`config.mk`:
```
export PLATFORM = asap7
export DESIGN_NAME = stream_demux_12
export DESIGN_NICKNAME = d
export VERILOG_FILES = /design/src/rtl/stream_demux_12.sv
export SDC_FILE = /design/constraint.sdc
export NUM_CORES = 1
export LEC_CHECK = 0
export ABC_AREA = 1
export BUFFER_PORTS_ARGS = -buffer_cell BUFx2_ASAP7_75t_R
export CORE_UTILIZATION = 54
export CORNER = TC
export DETAILED_ROUTE_END_ITERATION = 16
export MAX_ROUTING_LAYER = M5
export PLACE_DENSITY = 0.77
export SYNTH_ARGS = -nofsm -noshare
export SYNTH_HDL_FRONTEND = slang
export SYNTH_SLANG_ARGS = --single-unit
```
`constraint.sdc`:
```
# times in ps, capacitances in fF
create_clock -name clk -period 496 [get_ports clk]
set_clock_uncertainty 15 [all_clocks]
set_input_delay 49.6 -clock clk [delete_from_list [all_inputs] [get_ports clk]]
set_output_delay 49.6 -clock clk [all_outputs]
set_load 1 [all_outputs]
```
`src/rtl/stream_demux_12.sv`:
```
// stream_demux_12
//   Receive-side decoder for the 48-bit tagged memory stream coming off the
//   inter-board link. Header words carry the event BX; data words are routed
//   to one of 12 destination memories through a shared data bus, a one-hot
//   write enable and a {bx, per-port count} write address. At every header
//   the previous event is closed and its word count reported.
//
// Ports
//   clk          system clock, rising edge
//   reset_n      asynchronous active-low reset
//   stream_in    [47:44] tag, [43:0] payload
//   dat_out      payload of the current write (held when no write)
//   we_out       one-hot write enable, bit k = port k
//   wr_addr      {bx_cur, port_count} (held when no write)
//   bx_cur       BX of the event being received
//   evt_done     1-cycle pulse: previous event closed
//   evt_bx       BX of the closed event
//   evt_nwords   words accepted in the closed event
//   err_no_hdr   pulse: data/reserved word dropped before the first header
//   err_tag      pulse: reserved tag dropped
//   err_ovf      pulse: data word dropped, port page full
//   err_bx_seq   pulse: header BX is not previous BX + 1 (mod 8)
//
// All outputs are registered: they reflect the word sampled on the
// previous rising edge.
module stream_demux_12 #(
  parameter int ADDR_W = 6
) (
  input  logic              clk,
  input  logic              reset_n,
  input  logic [47:0]       stream_in,
  output logic [43:0]       dat_out,
  output logic [11:0]       we_out,
  output logic [ADDR_W+2:0] wr_addr,
  output logic [2:0]        bx_cur,
  output logic              evt_done,
  output logic [2:0]        evt_bx,
  output logic [ADDR_W+3:0] evt_nwords,
  output logic              err_no_hdr,
  output logic              err_tag,
  output logic              err_ovf,
  output logic              err_bx_seq
);

  localparam int NP = 12;
  localparam logic [ADDR_W-1:0] CNT_MAX = '1;

  typedef enum logic {WAIT_HDR, ACTIVE} state_t;

  state_t                       r_state;
  logic [NP-1:0][ADDR_W-1:0]    r_cnt;
  logic [ADDR_W+3:0]            r_total;

  logic [3:0]                   w_tag;
  logic [43:0]                  w_pay;
  logic [2:0]                   w_hdr_bx;
  logic                         w_hdr;
  logic                         w_rsvd;
  logic                         w_port_vld;
  logic [3:0]                   w_port;
  logic [ADDR_W-1:0]            w_cnt;

  assign w_tag    = stream_in[47:44];
  assign w_pay    = stream_in[43:0];
  assign w_hdr_bx = stream_in[43:41];
  assign w_hdr    = (w_tag == 4'hF);
  assign w_rsvd   = (w_tag == 4'hA) || (w_tag == 4'hE);

  // Tag to port map; 4'hA is skipped so ports 9..11 sit on B..D.
  always_comb begin
    w_port_vld = 1'b1;
    w_port     = 4'd0;
    case (w_tag)
      4'h1, 4'h2, 4'h3, 4'h4,
      4'h5, 4'h6, 4'h7, 4'h8: w_port = w_tag - 4'd1;
      4'h9:                   w_port = 4'd8;
      4'hB:                   w_port = 4'd9;
      4'hC:                   w_port = 4'd10;
      4'hD:                   w_port = 4'd11;
      default:                w_port_vld = 1'b0;
    endcase
  end

  always_comb begin
    w_cnt = '0;
    for (int k = 0; k < NP; k++)
      if (w_port == 4'(k)) w_cnt = r_cnt[k];
  end

  always_ff @(posedge clk or negedge reset_n) begin
    if (!reset_n) begin
      r_state    <= WAIT_HDR;
      r_cnt      <= '0;
      r_total    <= '0;
      dat_out    <= '0;
      we_out     <= '0;
      wr_addr    <= '0;
      bx_cur     <= '0;
      evt_done   <= 1'b0;
      evt_bx     <= '0;
      evt_nwords <= '0;
      err_no_hdr <= 1'b0;
      err_tag    <= 1'b0;
      err_ovf    <= 1'b0;
      err_bx_seq <= 1'b0;
    end else begin
      // pulses and write enable default low; dat_out/wr_addr hold
      we_out     <= '0;
      evt_done   <= 1'b0;
      err_no_hdr <= 1'b0;
      err_tag    <= 1'b0;
      err_ovf    <= 1'b0;
      err_bx_seq <= 1'b0;
      case (r_state)
        WAIT_HDR: begin
          if (w_hdr) begin
            bx_cur  <= w_hdr_bx;
            r_cnt   <= '0;
            r_total <= '0;
            r_state <= ACTIVE;
          end else if (w_port_vld || w_rsvd) begin
            err_no_hdr <= 1'b1;
          end
        end
        ACTIVE: begin
          if (w_hdr) begin
            evt_done   <= 1'b1;
            evt_bx     <= bx_cur;
            evt_nwords <= r_total;
            err_bx_seq <= (w_hdr_bx != 3'(bx_cur + 3'd1));
            bx_cur     <= w_hdr_bx;
            r_cnt      <= '0;
            r_total    <= '0;
          end else if (w_port_vld) begin
            // count == CNT_MAX means the page is full; top address unused
            if (w_cnt == CNT_MAX) begin
              err_ovf <= 1'b1;
            end else begin
              we_out          <= NP'(1) << w_port;
              dat_out         <= w_pay;
              wr_addr         <= {bx_cur, w_cnt};
              r_cnt[w_port]   <= w_cnt + 1'b1;
              r_total         <= r_total + 1'b1;
            end
          end else if (w_rsvd) begin
            err_tag <= 1'b1;
          end
        end
        default: r_state <= WAIT_HDR;
      endcase
    end
  end

endmodule

```
==> run_summary.xml, run 1 <==
<?xml version="1.0" encoding="UTF-8"?>
<metrics>
  <group name="place">
    <metric name="dp.cells" unit="">1345</metric>
    <metric name="post-dp-hpwl" unit="um">2021</metric>
    <metric name="gpl.final_weighted_congestion" unit="">0.6075</metric>
    <metric name="postPlaceCellArea" unit="um^2">152.1</metric>
    <metric name="port-buffer-count" unit="">135</metric>
  </group>
  <group name="final_layout">
    <metric name="layout.cells.most_common" unit="">BUFx2_ASAP7_75t_R</metric>
    <metric name="num_antenna_cells" unit="">0</metric>
    <metric name="layout.core_utilization" unit="">0.6896</metric>
    <metric name="fraction_of_layout_cells_with_a_size_suffix_above_1" unit="">0.2487</metric>
    <metric name="final_net_count" unit="">1404</metric>
    <metric name="most-common-layout-cells" unit="">BUFx2_ASAP7_75t_R, INVx1_ASAP7_75t_R, DFFASRHQNx1_ASAP7_75t_R, TIEHIx1_ASAP7_75t_R, NOR2x1_ASAP7_75t_R</metric>
    <metric name="final_instance_area" unit="um^2">165.6</metric>
    <metric name="finalNonFillerCells" unit="">1481</metric>
    <metric name="area_growth_syn_to_layout" unit="%">24.75</metric>
  </group>
  <group name="sta">
    <metric name="finalSetupViolCount" unit="">0</metric>
    <metric name="timing_hold_violations_final" unit="">0</metric>
    <metric name="finalMaxSlewViolations" unit="">0</metric>
    <metric name="fin_tns_setup" unit="ps">0</metric>
    <metric name="hold_ws" unit="ps">2.594</metric>
    <metric name="unrepaired_setup_endpoints_after_global_routing" unit="">no</metric>
    <metric name="max_freq" unit="GHz">2.490</metric>
    <metric name="worst-slew-pin-transition" unit="ps">186.9</metric>
    <metric name="slew-limit-headroom" unit="">0.4161</metric>
    <metric name="layout_min_cycle_time" unit="ps">401.7</metric>
    <metric name="final.period_utilization" unit="">0.8098</metric>
  </group>
  <group name="logic_synthesis">
    <metric name="synthesis.area_per_instance" unit="um^2">0.1400</metric>
    <metric name="synth_top_cells_by_area" unit="">DFFASRHQNx1_ASAP7_75t_R, NOR2x1_ASAP7_75t_R, OAI21x1_ASAP7_75t_R</metric>
    <metric name="area_share_of_the_leading_cell_type_in_the_synthesized_netlist" unit="">0.4825</metric>
    <metric name="synthesis.yosys.warnings" unit="">1</metric>
    <metric name="yosys_register_bits" unit="">169</metric>
    <metric name="mappedNetlistArea" unit="um^2">132.8</metric>
    <metric name="async_flop_share" unit="">1.000</metric>
    <metric name="synth_flop_cell" unit="">DFFASRHQNx1_ASAP7_75t_R</metric>
    <metric name="netlist.top_cell.by_area" unit="">DFFASRHQNx1_ASAP7_75t_R</metric>
    <metric name="yosysUniqueCellTypes" unit="">30</metric>
    <metric name="synthesized_instance_count" unit="">948</metric>
    <metric name="yosysSeqAreaShare" unit="">0.4825</metric>
  </group>
  <group name="clocking">
    <metric name="clk_path_buf_depth" unit="">2</metric>
    <metric name="ctsRootBufferMaster" unit="">BUFx4_ASAP7_75t_R</metric>
    <metric name="cts_hold_buf" unit="">92</metric>
    <metric name="cts_inserted_buffers" unit="">17</metric>
    <metric name="cts_repair_resize_count" unit="">0</metric>
    <metric name="tritoncts_clock_tree" unit="">built</metric>
    <metric name="worstSkewPairLatency" unit="ps">86</metric>
    <metric name="cts_sinks" unit="">169</metric>
    <metric name="clk_pin_slew" unit="ps">18</metric>
    <metric name="cts_setup_buffers" unit="">0</metric>
    <metric name="cts.htree.levels" unit="">4</metric>
  </group>
  <group name="min_path">
    <metric name="worst_hold_path.endpoint" unit="">dat_out[17]</metric>
    <metric name="hp-start" unit="">stream_in[17]</metric>
    <metric name="holdPathStages" unit="">4</metric>
    <metric name="hold_path_class" unit="">in -&gt; reg</metric>
  </group>
  <group name="pwr">
    <metric name="power.share.sequential" unit="">0.410</metric>
    <metric name="total_leakage_power" unit="nW">112.0</metric>
    <metric name="cellInternalPower" unit="mW">0.7799</metric>
    <metric name="clkPwrFrac" unit="">0.289</metric>
    <metric name="switching_share" unit="">0.3695</metric>
    <metric name="ir_worst_vdd" unit="mV">2.739</metric>
    <metric name="power.density" unit="nW/um^2">7470</metric>
    <metric name="net_switching" unit="mW">0.4572</metric>
    <metric name="share_comb_of_total_power" unit="">0.300</metric>
  </group>
  <group name="drt">
    <metric name="detail_route.wl_per_cell" unit="um">1.970</metric>
    <metric name="drt-total-wl" unit="um">2918</metric>
    <metric name="drt_pass1_iterations" unit="">3</metric>
    <metric name="first_iteration_detailed_routing_drc_count" unit="">236</metric>
    <metric name="detailroute.via_count" unit="">9450</metric>
    <metric name="detail_route.drc_violations" unit="">0</metric>
    <metric name="count_of_nets_left_with_antenna_violations_after_detail_routing" unit="">0</metric>
    <metric name="route.detailed.vias_per_inst" unit="">6.381</metric>
  </group>
  <group name="worst_setup_path">
    <metric name="timing_worst_setup_path_type" unit="">in -&gt; reg</metric>
    <metric name="critical_path_arrival" unit="ps">444</metric>
    <metric name="worstSetupStartpointType" unit="">input port</metric>
    <metric name="ff2ff_setup_slack" unit="ps">101</metric>
    <metric name="critical_path.endpoint_type" unit="">flop</metric>
    <metric name="worstReg2RegStart" unit="">r_cnt[15]</metric>
    <metric name="crit_path_max_fanout" unit="">26</metric>
    <metric name="worstSetupStartpoint" unit="">stream_in[47]</metric>
    <metric name="wp_data_required" unit="ps">539</metric>
    <metric name="crit-reg2reg-capture" unit="">r_cnt[18]</metric>
    <metric name="reg2regPathDepth" unit="">12</metric>
  </group>
  <group name="global_route">
    <metric name="first_pass_grt_wire_length" unit="um">4631</metric>
    <metric name="globalRouteOverflowTotal" unit="">0</metric>
    <metric name="grt_util_all_layers" unit="">0.1480</metric>
    <metric name="grt_max_degree" unit="">70</metric>
    <metric name="first_global_vias" unit="">8674</metric>
  </group>
  <group name="run_status">
    <metric name="status" unit="">complete, no violations</metric>
  </group>
  <group name="die">
    <metric name="initial_utilization" unit="">0.5528</metric>
    <metric name="floorplan.die.height" unit="um">17.68</metric>
    <metric name="placeableCoreArea" unit="um^2">240.2</metric>
    <metric name="die_outline_area" unit="um^2">312.5</metric>
    <metric name="die_width" unit="um">17.68</metric>
    <metric name="num_rows" unit="">57</metric>
    <metric name="num_io_pins" unit="">136</metric>
  </group>
  <group name="flow_run">
    <metric name="max_cap_violations" unit="">0</metric>
  </group>
</metrics>
[Yosys cell counts, types with 4 or more instances]
library cell             count
XOR2x2_ASAP7_75t_R          11
AOI21x1_ASAP7_75t_R         15
NOR3x1_ASAP7_75t_R           6
AND2x2_ASAP7_75t_R          12
AND3x1_ASAP7_75t_R          25
OAI21x1_ASAP7_75t_R         92
DFFASRHQNx1_ASAP7_75t_R    169
NAND2x1_ASAP7_75t_R        119
NAND2x2_ASAP7_75t_R          8
BUFx2_ASAP7_75t_R           28
OR3x1_ASAP7_75t_R           13
NOR2x2_ASAP7_75t_R           7
NAND3x1_ASAP7_75t_R         33
INVx1_ASAP7_75t_R          170
NOR2x1_ASAP7_75t_R         128
AO21x1_ASAP7_75t_R          84
BUFx4f_ASAP7_75t_R           4
[worst max-delay path, cell delays in order]
cell	delay, ps
BUFx2_ASAP7_75t_R	32
INVx2_ASAP7_75t_R	21
NAND2x2_ASAP7_75t_R	25
NOR2x1_ASAP7_75t_R	40
NAND2x1_ASAP7_75t_R	17
NAND2x1_ASAP7_75t_R	18
NOR2x1_ASAP7_75t_R	13
NAND2x1_ASAP7_75t_R	23
NOR2x1_ASAP7_75t_R	27
NOR2x1_ASAP7_75t_R	28
NAND2x1_ASAP7_75t_R	24
OAI21x1_ASAP7_75t_R	22
BUFx6f_ASAP7_75t_R	37
OAI21x1_ASAP7_75t_R	35
OAI21x1_ASAP7_75t_R	22
[logic make-up after synthesis]
kind of cell    after synthesis  synth area share
other cells                   1         0.0003295
buf+inv                     214           0.08335
simple gates                353            0.2622
xor+xnor                     13           0.01570
compound gates              198            0.1558
flops                       169            0.4825
[layout make-up]
cell class                 count  area, um^2
fill                        1194       74.55
sequential                   169       64.06
multi-input combinational    564       57.59
timing repair buffer         257       19.44
inverter                     176       7.859
tie                          169       7.392
clock buffer                  22       4.257
tap                          114       3.324
clock inverter                10       1.706
[flip-flops by register name, indices dropped and copies added, names as in the netlist]
register    cells
evt_nwords     10
r_total        10
dat_out        44
evt_done        1
bx_cur          3
r_state         1
err_bx_seq      1
err_no_hdr      1
wr_addr         9
err_ovf         1
we_out         12
r_cnt          72
err_tag         1
evt_bx          3
[power groups by stage]
stage / registers [mW] / clock network (mW) / logic [mW]
CTS: 0.507 / 0.361 / 0.368
floorplan: 0.503 / 0 / 0.273
global placement: 0.513 / 0 / 0.351
global route: 0.513 / 0.372 / 0.391
detailed placement: 0.515 / 0 / 0.355
finish: 0.508 / 0.358 / 0.371
[metal layers]
layer | up-vias | share of wire | global-route usage | wire length [um]
M7 | - | 0 | - | 0
M6 | 0 | 0 | - | 0
M5 | 0 | 0.0096 | 0.01577 | 28
M4 | 48 | 0.12 | 0.03470 | 355
M3 | 680 | 0.48 | 0.2203 | 1411
M2 | 5158 | 0.38 | 0.2880 | 1121
M1 | 3564 | - | - | -
[how the worst max path moves through the flow]
stage                            to  slack (ps)  cells past startpoint
after detailed placement  r_cnt[28]          16                     15
final                     r_cnt[18]          94                     15
after CTS                 r_cnt[36]         103                     15
after floorplan           r_cnt[66]          65                     15
after global routing      r_cnt[18]          82                     15
after global placement    r_cnt[68]          22                     15
[metrics by stage]
step	power (mW)	setup slack, ps
floorplan	0.7753	64.80
global placement	0.8648	22.35
CTS	1.237	103.2
detailed placement	0.8697	16.18
finish	1.237	94.35
global route	1.276	81.65
Note: power is estimated with default switching activity, not from simulation.
==> run 2: changes to the inputs <==
==> constraint.sdc (replaced) <==
# times in ps, capacitances in fF
create_clock -name clk -period 410 [get_ports clk]
set_clock_uncertainty 15 [all_clocks]
set_input_delay 41 -clock clk [delete_from_list [all_inputs] [get_ports clk]]
set_output_delay 41 -clock clk [all_outputs]
set_load 1 [all_outputs]
==> run 2 against run 1 <==
- clock power increased by 17%
- via count increased by 8.8%
- register-to-register slack got worse by 82 ps
- critical endpoint is now dat_out[2]
- non-clock buffer count increased by 119
- critical path type is now reg -> reg
- power increased by 26%
==> run_summary.xml, run 2 (same netlist as run 1, synthesis figures left out) <==
<?xml version="1.0" encoding="UTF-8"?>
<metrics>
  <group name="run_status">
    <metric name="status" unit="">complete, no violations</metric>
  </group>
  <group name="min_path">
    <metric name="hold_path_class" unit="">in -&gt; async</metric>
  </group>
  <group name="place">
    <metric name="port-buffer-count" unit="">135</metric>
    <metric name="post-dp-hpwl" unit="um">2171</metric>
    <metric name="dp.cells" unit="">1429</metric>
    <metric name="gpl.final_weighted_congestion" unit="">0.6481</metric>
  </group>
  <group name="flow_run">
    <metric name="max_cap_violations" unit="">0</metric>
  </group>
  <group name="pwr">
    <metric name="design_power_total" unit="mW">1.562</metric>
    <metric name="ir_worst_vdd" unit="mV">3.406</metric>
    <metric name="power.density" unit="nW/um^2">8797</metric>
    <metric name="total_leakage_power" unit="nW">128.8</metric>
  </group>
  <group name="worst_setup_path">
    <metric name="worstSetupStartpointType" unit="">flop</metric>
    <metric name="crit_path_max_fanout" unit="">35</metric>
    <metric name="critical_path.endpoint_type" unit="">flop</metric>
    <metric name="timing.critical_path.cells" unit="">INVx1 &gt; AND3x1 &gt; NOR3x1 &gt; NAND2x1 &gt; NOR2x2 &gt; NOR2x1 &gt; BUFx3 &gt; AOI21x1 &gt; BUFx10 &gt; NOR2x1 &gt; AO21x1 &gt; BUFx2</metric>
    <metric name="critical_path.n_buffers_inverters" unit="">4</metric>
    <metric name="worstSetupStartpoint" unit="">r_cnt[58]</metric>
    <metric name="wp_data_required" unit="ps">462</metric>
    <metric name="critPathMostFrequentCell" unit="">NOR2x1_ASAP7_75t_R</metric>
    <metric name="critical_path_arrival" unit="ps">443</metric>
    <metric name="critPathMaxStageDelay" unit="ps">66</metric>
    <metric name="timing_worst_setup_path_type" unit="">reg -&gt; reg</metric>
    <metric name="path_delay_family" unit="">simple AND/OR/NAND/NOR gates</metric>
    <metric name="worst_path_max_delay_cell" unit="">DFFASRHQNx1_ASAP7_75t_R</metric>
    <metric name="worstReg2RegStart" unit="">r_cnt[58]</metric>
  </group>
  <group name="final_layout">
    <metric name="fraction_of_layout_cells_with_a_size_suffix_above_1" unit="">0.3143</metric>
    <metric name="area_growth_syn_to_layout" unit="%">33.71</metric>
    <metric name="finalNonFillerCells" unit="">1600</metric>
    <metric name="max_reg_flops" unit="">72</metric>
    <metric name="layout.cells.most_common" unit="">BUFx2_ASAP7_75t_R</metric>
    <metric name="largest-register" unit="">r_cnt</metric>
    <metric name="final_net_count" unit="">1523</metric>
    <metric name="num_antenna_cells" unit="">0</metric>
    <metric name="most-common-layout-cells" unit="">BUFx2_ASAP7_75t_R, DFFASRHQNx1_ASAP7_75t_R, TIEHIx1_ASAP7_75t_R</metric>
    <metric name="reg_top3" unit="">r_cnt: 72 flops, dat_out: 44 flops, we_out: 12 flops</metric>
  </group>
  <group name="clocking">
    <metric name="cts.htree.levels" unit="">4</metric>
    <metric name="cts_sinks" unit="">169</metric>
    <metric name="cts_setup_buffers" unit="">0</metric>
    <metric name="clk_pin_slew" unit="ps">19</metric>
    <metric name="tritoncts_clock_tree" unit="">built</metric>
    <metric name="cts_hold_buf" unit="">139</metric>
    <metric name="ctsRootBufferMaster" unit="">BUFx4_ASAP7_75t_R</metric>
    <metric name="clk_path_buf_depth" unit="">2</metric>
    <metric name="worstSkewPairLatency" unit="ps">88</metric>
    <metric name="cts_inserted_buffers" unit="">17</metric>
  </group>
  <group name="drt">
    <metric name="detailroute.via_count" unit="">10290</metric>
    <metric name="detail_route.drc_violations" unit="">0</metric>
    <metric name="first_iteration_detailed_routing_drc_count" unit="">284</metric>
    <metric name="count_of_nets_left_with_antenna_violations_after_detail_routing" unit="">0</metric>
    <metric name="drt_pass1_iterations" unit="">4</metric>
    <metric name="route.layer.m2.wl" unit="um">1164</metric>
    <metric name="detail_route.wl_per_cell" unit="um">1.983</metric>
    <metric name="route.detailed.vias_per_inst" unit="">6.429</metric>
    <metric name="wl_m3" unit="um">1576</metric>
    <metric name="drt-total-wl" unit="um">3173</metric>
    <metric name="wl_m4" unit="um">387</metric>
  </group>
  <group name="global_route">
    <metric name="first_pass_grt_wire_length" unit="um">5010</metric>
    <metric name="first_global_vias" unit="">9288</metric>
    <metric name="grt_max_degree" unit="">62</metric>
    <metric name="globalRouteOverflowTotal" unit="">0</metric>
    <metric name="grt_util_all_layers" unit="">0.1610</metric>
  </group>
  <group name="sta">
    <metric name="final.period_utilization" unit="">0.9524</metric>
    <metric name="finalMaxSlewViolations" unit="">0</metric>
    <metric name="finalSetupViolCount" unit="">0</metric>
    <metric name="max_freq" unit="GHz">2.561</metric>
    <metric name="slew-limit-headroom" unit="">0.4237</metric>
    <metric name="worst-slew-pin-transition" unit="ps">184.4</metric>
    <metric name="layout_min_cycle_time" unit="ps">390.5</metric>
    <metric name="timing_hold_violations_final" unit="">0</metric>
    <metric name="unrepaired_setup_endpoints_after_global_routing" unit="">no</metric>
  </group>
  <group name="die">
    <metric name="initial_utilization" unit="">0.5528</metric>
    <metric name="num_io_pins" unit="">136</metric>
    <metric name="floorplan.die.height" unit="um">17.68</metric>
    <metric name="die_width" unit="um">17.68</metric>
    <metric name="die_outline_area" unit="um^2">312.5</metric>
    <metric name="placeableCoreArea" unit="um^2">240.2</metric>
    <metric name="num_rows" unit="">57</metric>
  </group>
</metrics>
## run 2: final timing paths
check | depth (start not counted) | end | slack [ps]
setup / recovery | 12 | dat_out[2] | 19
hold / removal | 5 | dat_out[35] | 7
setup reg to reg | 12 | dat_out[2] | 19
hold reg to reg | 1 | r_cnt[40] | 41
max in group asynchronous | 5 | r_cnt[37] | 294
min in group clk | 5 | dat_out[14] | 9
## run 2: power breakdown
group | total (mW) | switching (mW) | internal (mW) | leakage, nW
Combinational | 0.528 | 0.288 | 0.240 | 94.0
Clock | 0.419 | 0.215 | 0.204 | 7.33
Sequential | 0.615 | 0.0839 | 0.531 | 27.5
## run 2: area by class of cell
cell class | count | area (um^2)
sequential | 169 | 64.06
clock buffer | 18 | 3.572
tap | 114 | 3.324
inverter | 176 | 7.990
fill | 1134 | 62.65
timing repair buffer | 376 | 30.60
clock inverter | 14 | 2.566
multi-input combinational | 564 | 58.01
tie | 169 | 7.392
## run 2: metal layers
layer	up-vias	global-route usage	share of wire
M7	-	-	0
M6	0	-	0
M5	0	0.01869	0.014
M4	54	0.02732	0.12
M3	749	0.2517	0.50
M2	5682	0.3069	0.37
M1	3801	-	-
## run 2: worst reg2reg max path: stages (launching register included)
cell,delay [ps]
DFFASRHQNx1_ASAP7_75t_R,66
INVx1_ASAP7_75t_R,19
AND3x1_ASAP7_75t_R,30
NOR3x1_ASAP7_75t_R,14
NAND2x1_ASAP7_75t_R,24
NOR2x2_ASAP7_75t_R,19
NOR2x1_ASAP7_75t_R,27
BUFx3_ASAP7_75t_R,26
AOI21x1_ASAP7_75t_R,24
BUFx10_ASAP7_75t_R,45
NOR2x1_ASAP7_75t_R,27
AO21x1_ASAP7_75t_R,19
BUFx2_ASAP7_75t_R,19
## run 2: through the flow
stage | hold slack, ps | TNS (ps) | setup slack (ps) | util | area, um^2
finish | 7.246 | 0 | 19.50 | 0.7391 | 177.5
global route | 6.102 | 0 | 9.418 | 0.7391 | 177.5
CTS | 7.535 | 0 | 28.33 | 0.7391 | 177.5
detailed placement | 41.24 | -1398 | -19.50 | 0.6710 | 161.2
global placement | 41.19 | -955.1 | -13.79 | 0.6710 | 161.2
floorplan | 4.837 | -91.58 | -6.832 | - | 141.3
==> run 3: changes to the inputs <==
--- a/config.mk
+++ b/config.mk
@@ -10,6 +10,7 @@
 export CORE_UTILIZATION = 54
 export CORNER = TC
 export DETAILED_ROUTE_END_ITERATION = 16
+export GPL_TIMING_DRIVEN = 0
 export MAX_ROUTING_LAYER = M5
 export PLACE_DENSITY = 0.77
 export SYNTH_ARGS = -nofsm -noshare
==> run 3 against run 2 <==
- clock-buffer cell count unchanged
- highest routed layer unchanged
- first-iteration DRC count decreased by 38%
- cell count fell by 3.6%
- sequential cell count is the same
- routed wire length shrank 1.5%
- via count down 3.6%
==> run_summary.xml, run 3 (same netlist as run 1, synthesis figures left out) <==
<?xml version="1.0" encoding="UTF-8"?>
<metrics>
  <group name="worst_setup_path">
    <metric name="timing.critical_path.cells" unit="">INVx1 &gt; NAND3x1 &gt; NAND2x1 &gt; NOR2x1 &gt; NAND2x1 &gt; NOR2x1 &gt; AOI21x1 &gt; NAND2x1 &gt; OAI21x1 &gt; BUFx6f &gt; OAI21x1 &gt; OAI21x1</metric>
    <metric name="worstSetupStartpointType" unit="">flop</metric>
    <metric name="critPathMaxStageDelay" unit="ps">68</metric>
    <metric name="crit-reg2reg-capture" unit="">r_cnt[66]</metric>
    <metric name="worstSetupStartpoint" unit="">r_cnt[49]</metric>
    <metric name="crit_path_max_fanout" unit="">10</metric>
    <metric name="timing_worst_setup_path_type" unit="">reg -&gt; reg</metric>
    <metric name="critical_path_arrival" unit="ps">452</metric>
    <metric name="worstReg2RegStart" unit="">r_cnt[49]</metric>
    <metric name="critical_path.endpoint_type" unit="">flop</metric>
    <metric name="ff2ff_setup_slack" unit="ps">8</metric>
    <metric name="wp_data_required" unit="ps">459</metric>
    <metric name="reg2regPathDepth" unit="">12</metric>
    <metric name="worst_path_max_delay_cell" unit="">DFFASRHQNx1_ASAP7_75t_R</metric>
  </group>
  <group name="global_route">
    <metric name="grt_max_degree" unit="">69</metric>
    <metric name="first_global_vias" unit="">9031</metric>
    <metric name="first_pass_grt_wire_length" unit="um">4883</metric>
    <metric name="globalRouteOverflowTotal" unit="">0</metric>
    <metric name="grt_util_all_layers" unit="">0.1581</metric>
  </group>
  <group name="clocking">
    <metric name="worstSkewPairLatency" unit="ps">87</metric>
    <metric name="cts_inserted_buffers" unit="">17</metric>
    <metric name="cts_sinks" unit="">169</metric>
    <metric name="ctsRootBufferMaster" unit="">BUFx4_ASAP7_75t_R</metric>
    <metric name="clk_pin_slew" unit="ps">19</metric>
    <metric name="tritoncts_clock_tree" unit="">built</metric>
    <metric name="cts.htree.levels" unit="">4</metric>
    <metric name="clk_path_buf_depth" unit="">2</metric>
  </group>
  <group name="pwr">
    <metric name="clkPwrFrac" unit="">0.272</metric>
    <metric name="power.density" unit="nW/um^2">8776</metric>
    <metric name="share_comb_of_total_power" unit="">0.325</metric>
    <metric name="design_power_total" unit="mW">1.514</metric>
    <metric name="switching_share" unit="">0.3814</metric>
    <metric name="cellInternalPower" unit="mW">0.9365</metric>
    <metric name="power.share.sequential" unit="">0.403</metric>
    <metric name="net_switching" unit="mW">0.5774</metric>
    <metric name="ir_worst_vdd" unit="mV">3.301</metric>
    <metric name="total_leakage_power" unit="nW">118.8</metric>
  </group>
  <group name="sta">
    <metric name="worst-slew-pin-transition" unit="ps">182.4</metric>
    <metric name="layout_min_cycle_time" unit="ps">402.2</metric>
    <metric name="hold_ws" unit="ps">4.184</metric>
    <metric name="unrepaired_setup_endpoints_after_global_routing" unit="">no</metric>
    <metric name="finalMaxSlewViolations" unit="">0</metric>
    <metric name="timing.final.ws_setup" unit="ps">7.787</metric>
    <metric name="fin_tns_setup" unit="ps">0</metric>
    <metric name="final.period_utilization" unit="">0.9810</metric>
    <metric name="max_freq" unit="GHz">2.486</metric>
    <metric name="finalSetupViolCount" unit="">0</metric>
    <metric name="timing_hold_violations_final" unit="">0</metric>
    <metric name="slew-limit-headroom" unit="">0.4301</metric>
  </group>
  <group name="final_layout">
    <metric name="area_growth_syn_to_layout" unit="%">29.95</metric>
    <metric name="largest-register" unit="">r_cnt</metric>
    <metric name="most-common-layout-cells" unit="">BUFx2_ASAP7_75t_R, DFFASRHQNx1_ASAP7_75t_R, TIEHIx1_ASAP7_75t_R</metric>
    <metric name="layout.cells.most_common" unit="">BUFx2_ASAP7_75t_R</metric>
    <metric name="finalNonFillerCells" unit="">1542</metric>
    <metric name="fillerInstances" unit="">1153</metric>
    <metric name="final_net_count" unit="">1465</metric>
    <metric name="reg_top3" unit="">r_cnt: 72 flops, dat_out: 44 flops, we_out: 12 flops</metric>
    <metric name="max_reg_flops" unit="">72</metric>
    <metric name="fraction_of_layout_cells_with_a_size_suffix_above_1" unit="">0.2871</metric>
    <metric name="num_antenna_cells" unit="">0</metric>
  </group>
  <group name="place">
    <metric name="port-buffer-count" unit="">131</metric>
    <metric name="detailedPlace.worstSlack" unit="ps">-60.61</metric>
    <metric name="dp.cells" unit="">1363</metric>
    <metric name="gpl.final_weighted_congestion" unit="">0.6360</metric>
    <metric name="post-dp-hpwl" unit="um">2130</metric>
  </group>
  <group name="drt">
    <metric name="drt-total-wl" unit="um">3124</metric>
    <metric name="first_iteration_detailed_routing_drc_count" unit="">175</metric>
    <metric name="route.detailed.vias_per_inst" unit="">6.432</metric>
    <metric name="count_of_nets_left_with_antenna_violations_after_detail_routing" unit="">0</metric>
    <metric name="detail_route.wl_per_cell" unit="um">2.026</metric>
    <metric name="detail_route.drc_violations" unit="">0</metric>
    <metric name="detailroute.via_count" unit="">9918</metric>
    <metric name="drt_pass1_iterations" unit="">4</metric>
  </group>
  <group name="die">
    <metric name="initial_utilization" unit="">0.5528</metric>
    <metric name="placeableCoreArea" unit="um^2">240.2</metric>
    <metric name="num_rows" unit="">57</metric>
    <metric name="num_io_pins" unit="">136</metric>
    <metric name="floorplan.die.height" unit="um">17.68</metric>
    <metric name="die_width" unit="um">17.68</metric>
    <metric name="die_outline_area" unit="um^2">312.5</metric>
  </group>
  <group name="flow_run">
    <metric name="max_cap_violations" unit="">0</metric>
  </group>
  <group name="min_path">
    <metric name="hold_path_class" unit="">in -&gt; async</metric>
  </group>
  <group name="run_status">
    <metric name="status" unit="">complete, no violations</metric>
  </group>
</metrics>
-- run 3: layer usage --
layer,up-vias,wire length [um],track usage,share of wire
M7,-,0,-,0
M6,0,0,-,0
M5,0,36,0.01742,0.012
M4,62,380,0.03088,0.12
M3,747,1582,0.2514,0.51
M2,5424,1124,0.2926,0.36
M1,3685,-,-,-
-- run 3: critical path, delay by kind of cell (launching register included) --
kind	cells	cell delay (ps)
AO/OA/AOI/OAI	4	127
AND/OR/NAND/NOR	6	112
flip-flops	1	68
buffers and inverters	2	54
-- run 3: cell type report --
| type | instances | area, um^2 | area share |
|---|---|---|---|
| plain buffers | 38 | 3.980 | 0.02307 |
| tie cells | 169 | 7.392 | 0.04285 |
| multi-input cells | 564 | 58.07 | 0.3366 |
| clock buffers | 18 | 3.441 | 0.01994 |
| inverters | 176 | 7.990 | 0.04631 |
| well taps | 114 | 3.324 | 0.01927 |
| clock inverters | 14 | 2.974 | 0.01724 |
| repair buffers | 280 | 21.29 | 0.1234 |
| flip-flops and latches | 169 | 64.06 | 0.3713 |
-- run 3: through the flow --
step | util | area [um^2]
2_1_floorplan | - | 141.3
3_3_place_gp | 0.6417 | 154.1
3_5_place_dp | 0.6455 | 155.0
4_1_cts | 0.7169 | 172.2
5_1_grt | 0.7183 | 172.5
6_report | 0.7183 | 172.5
-- run 3: how the worst max path moves through the flow --
| stage | to | slack (ps) | depth (start not counted) |
|---|---|---|---|
| after floorplan | r_cnt[66] | -7 | 14 |
| after global placement | r_cnt[66] | -59 | 15 |
| after detailed placement | r_cnt[66] | -61 | 15 |
| after CTS | r_cnt[40] | 2 | 12 |
| after global routing | r_cnt[66] | 0.3 | 12 |
| final | r_cnt[66] | 8 | 12 |
-- run 3: power groups by stage --
stage	Clock (mW)	Combinational [mW]	Sequential, mW
5_1_grt	0.430	0.515	0.615
3_5_place_dp	0	0.444	0.619
6_report	0.412	0.492	0.610
3_3_place_gp	0	0.436	0.618
4_1_cts	0.414	0.484	0.609
2_1_floorplan	0	0.333	0.608
-- run 3: timing repair --
item,4_1_cts,5_1_grt
pin swaps,1,2
endpoints found under the setup margin,25,52
setup buffers,2,1
hold buffers,144,0
resized for setup,0,10
endpoints found under the hold margin,94,0
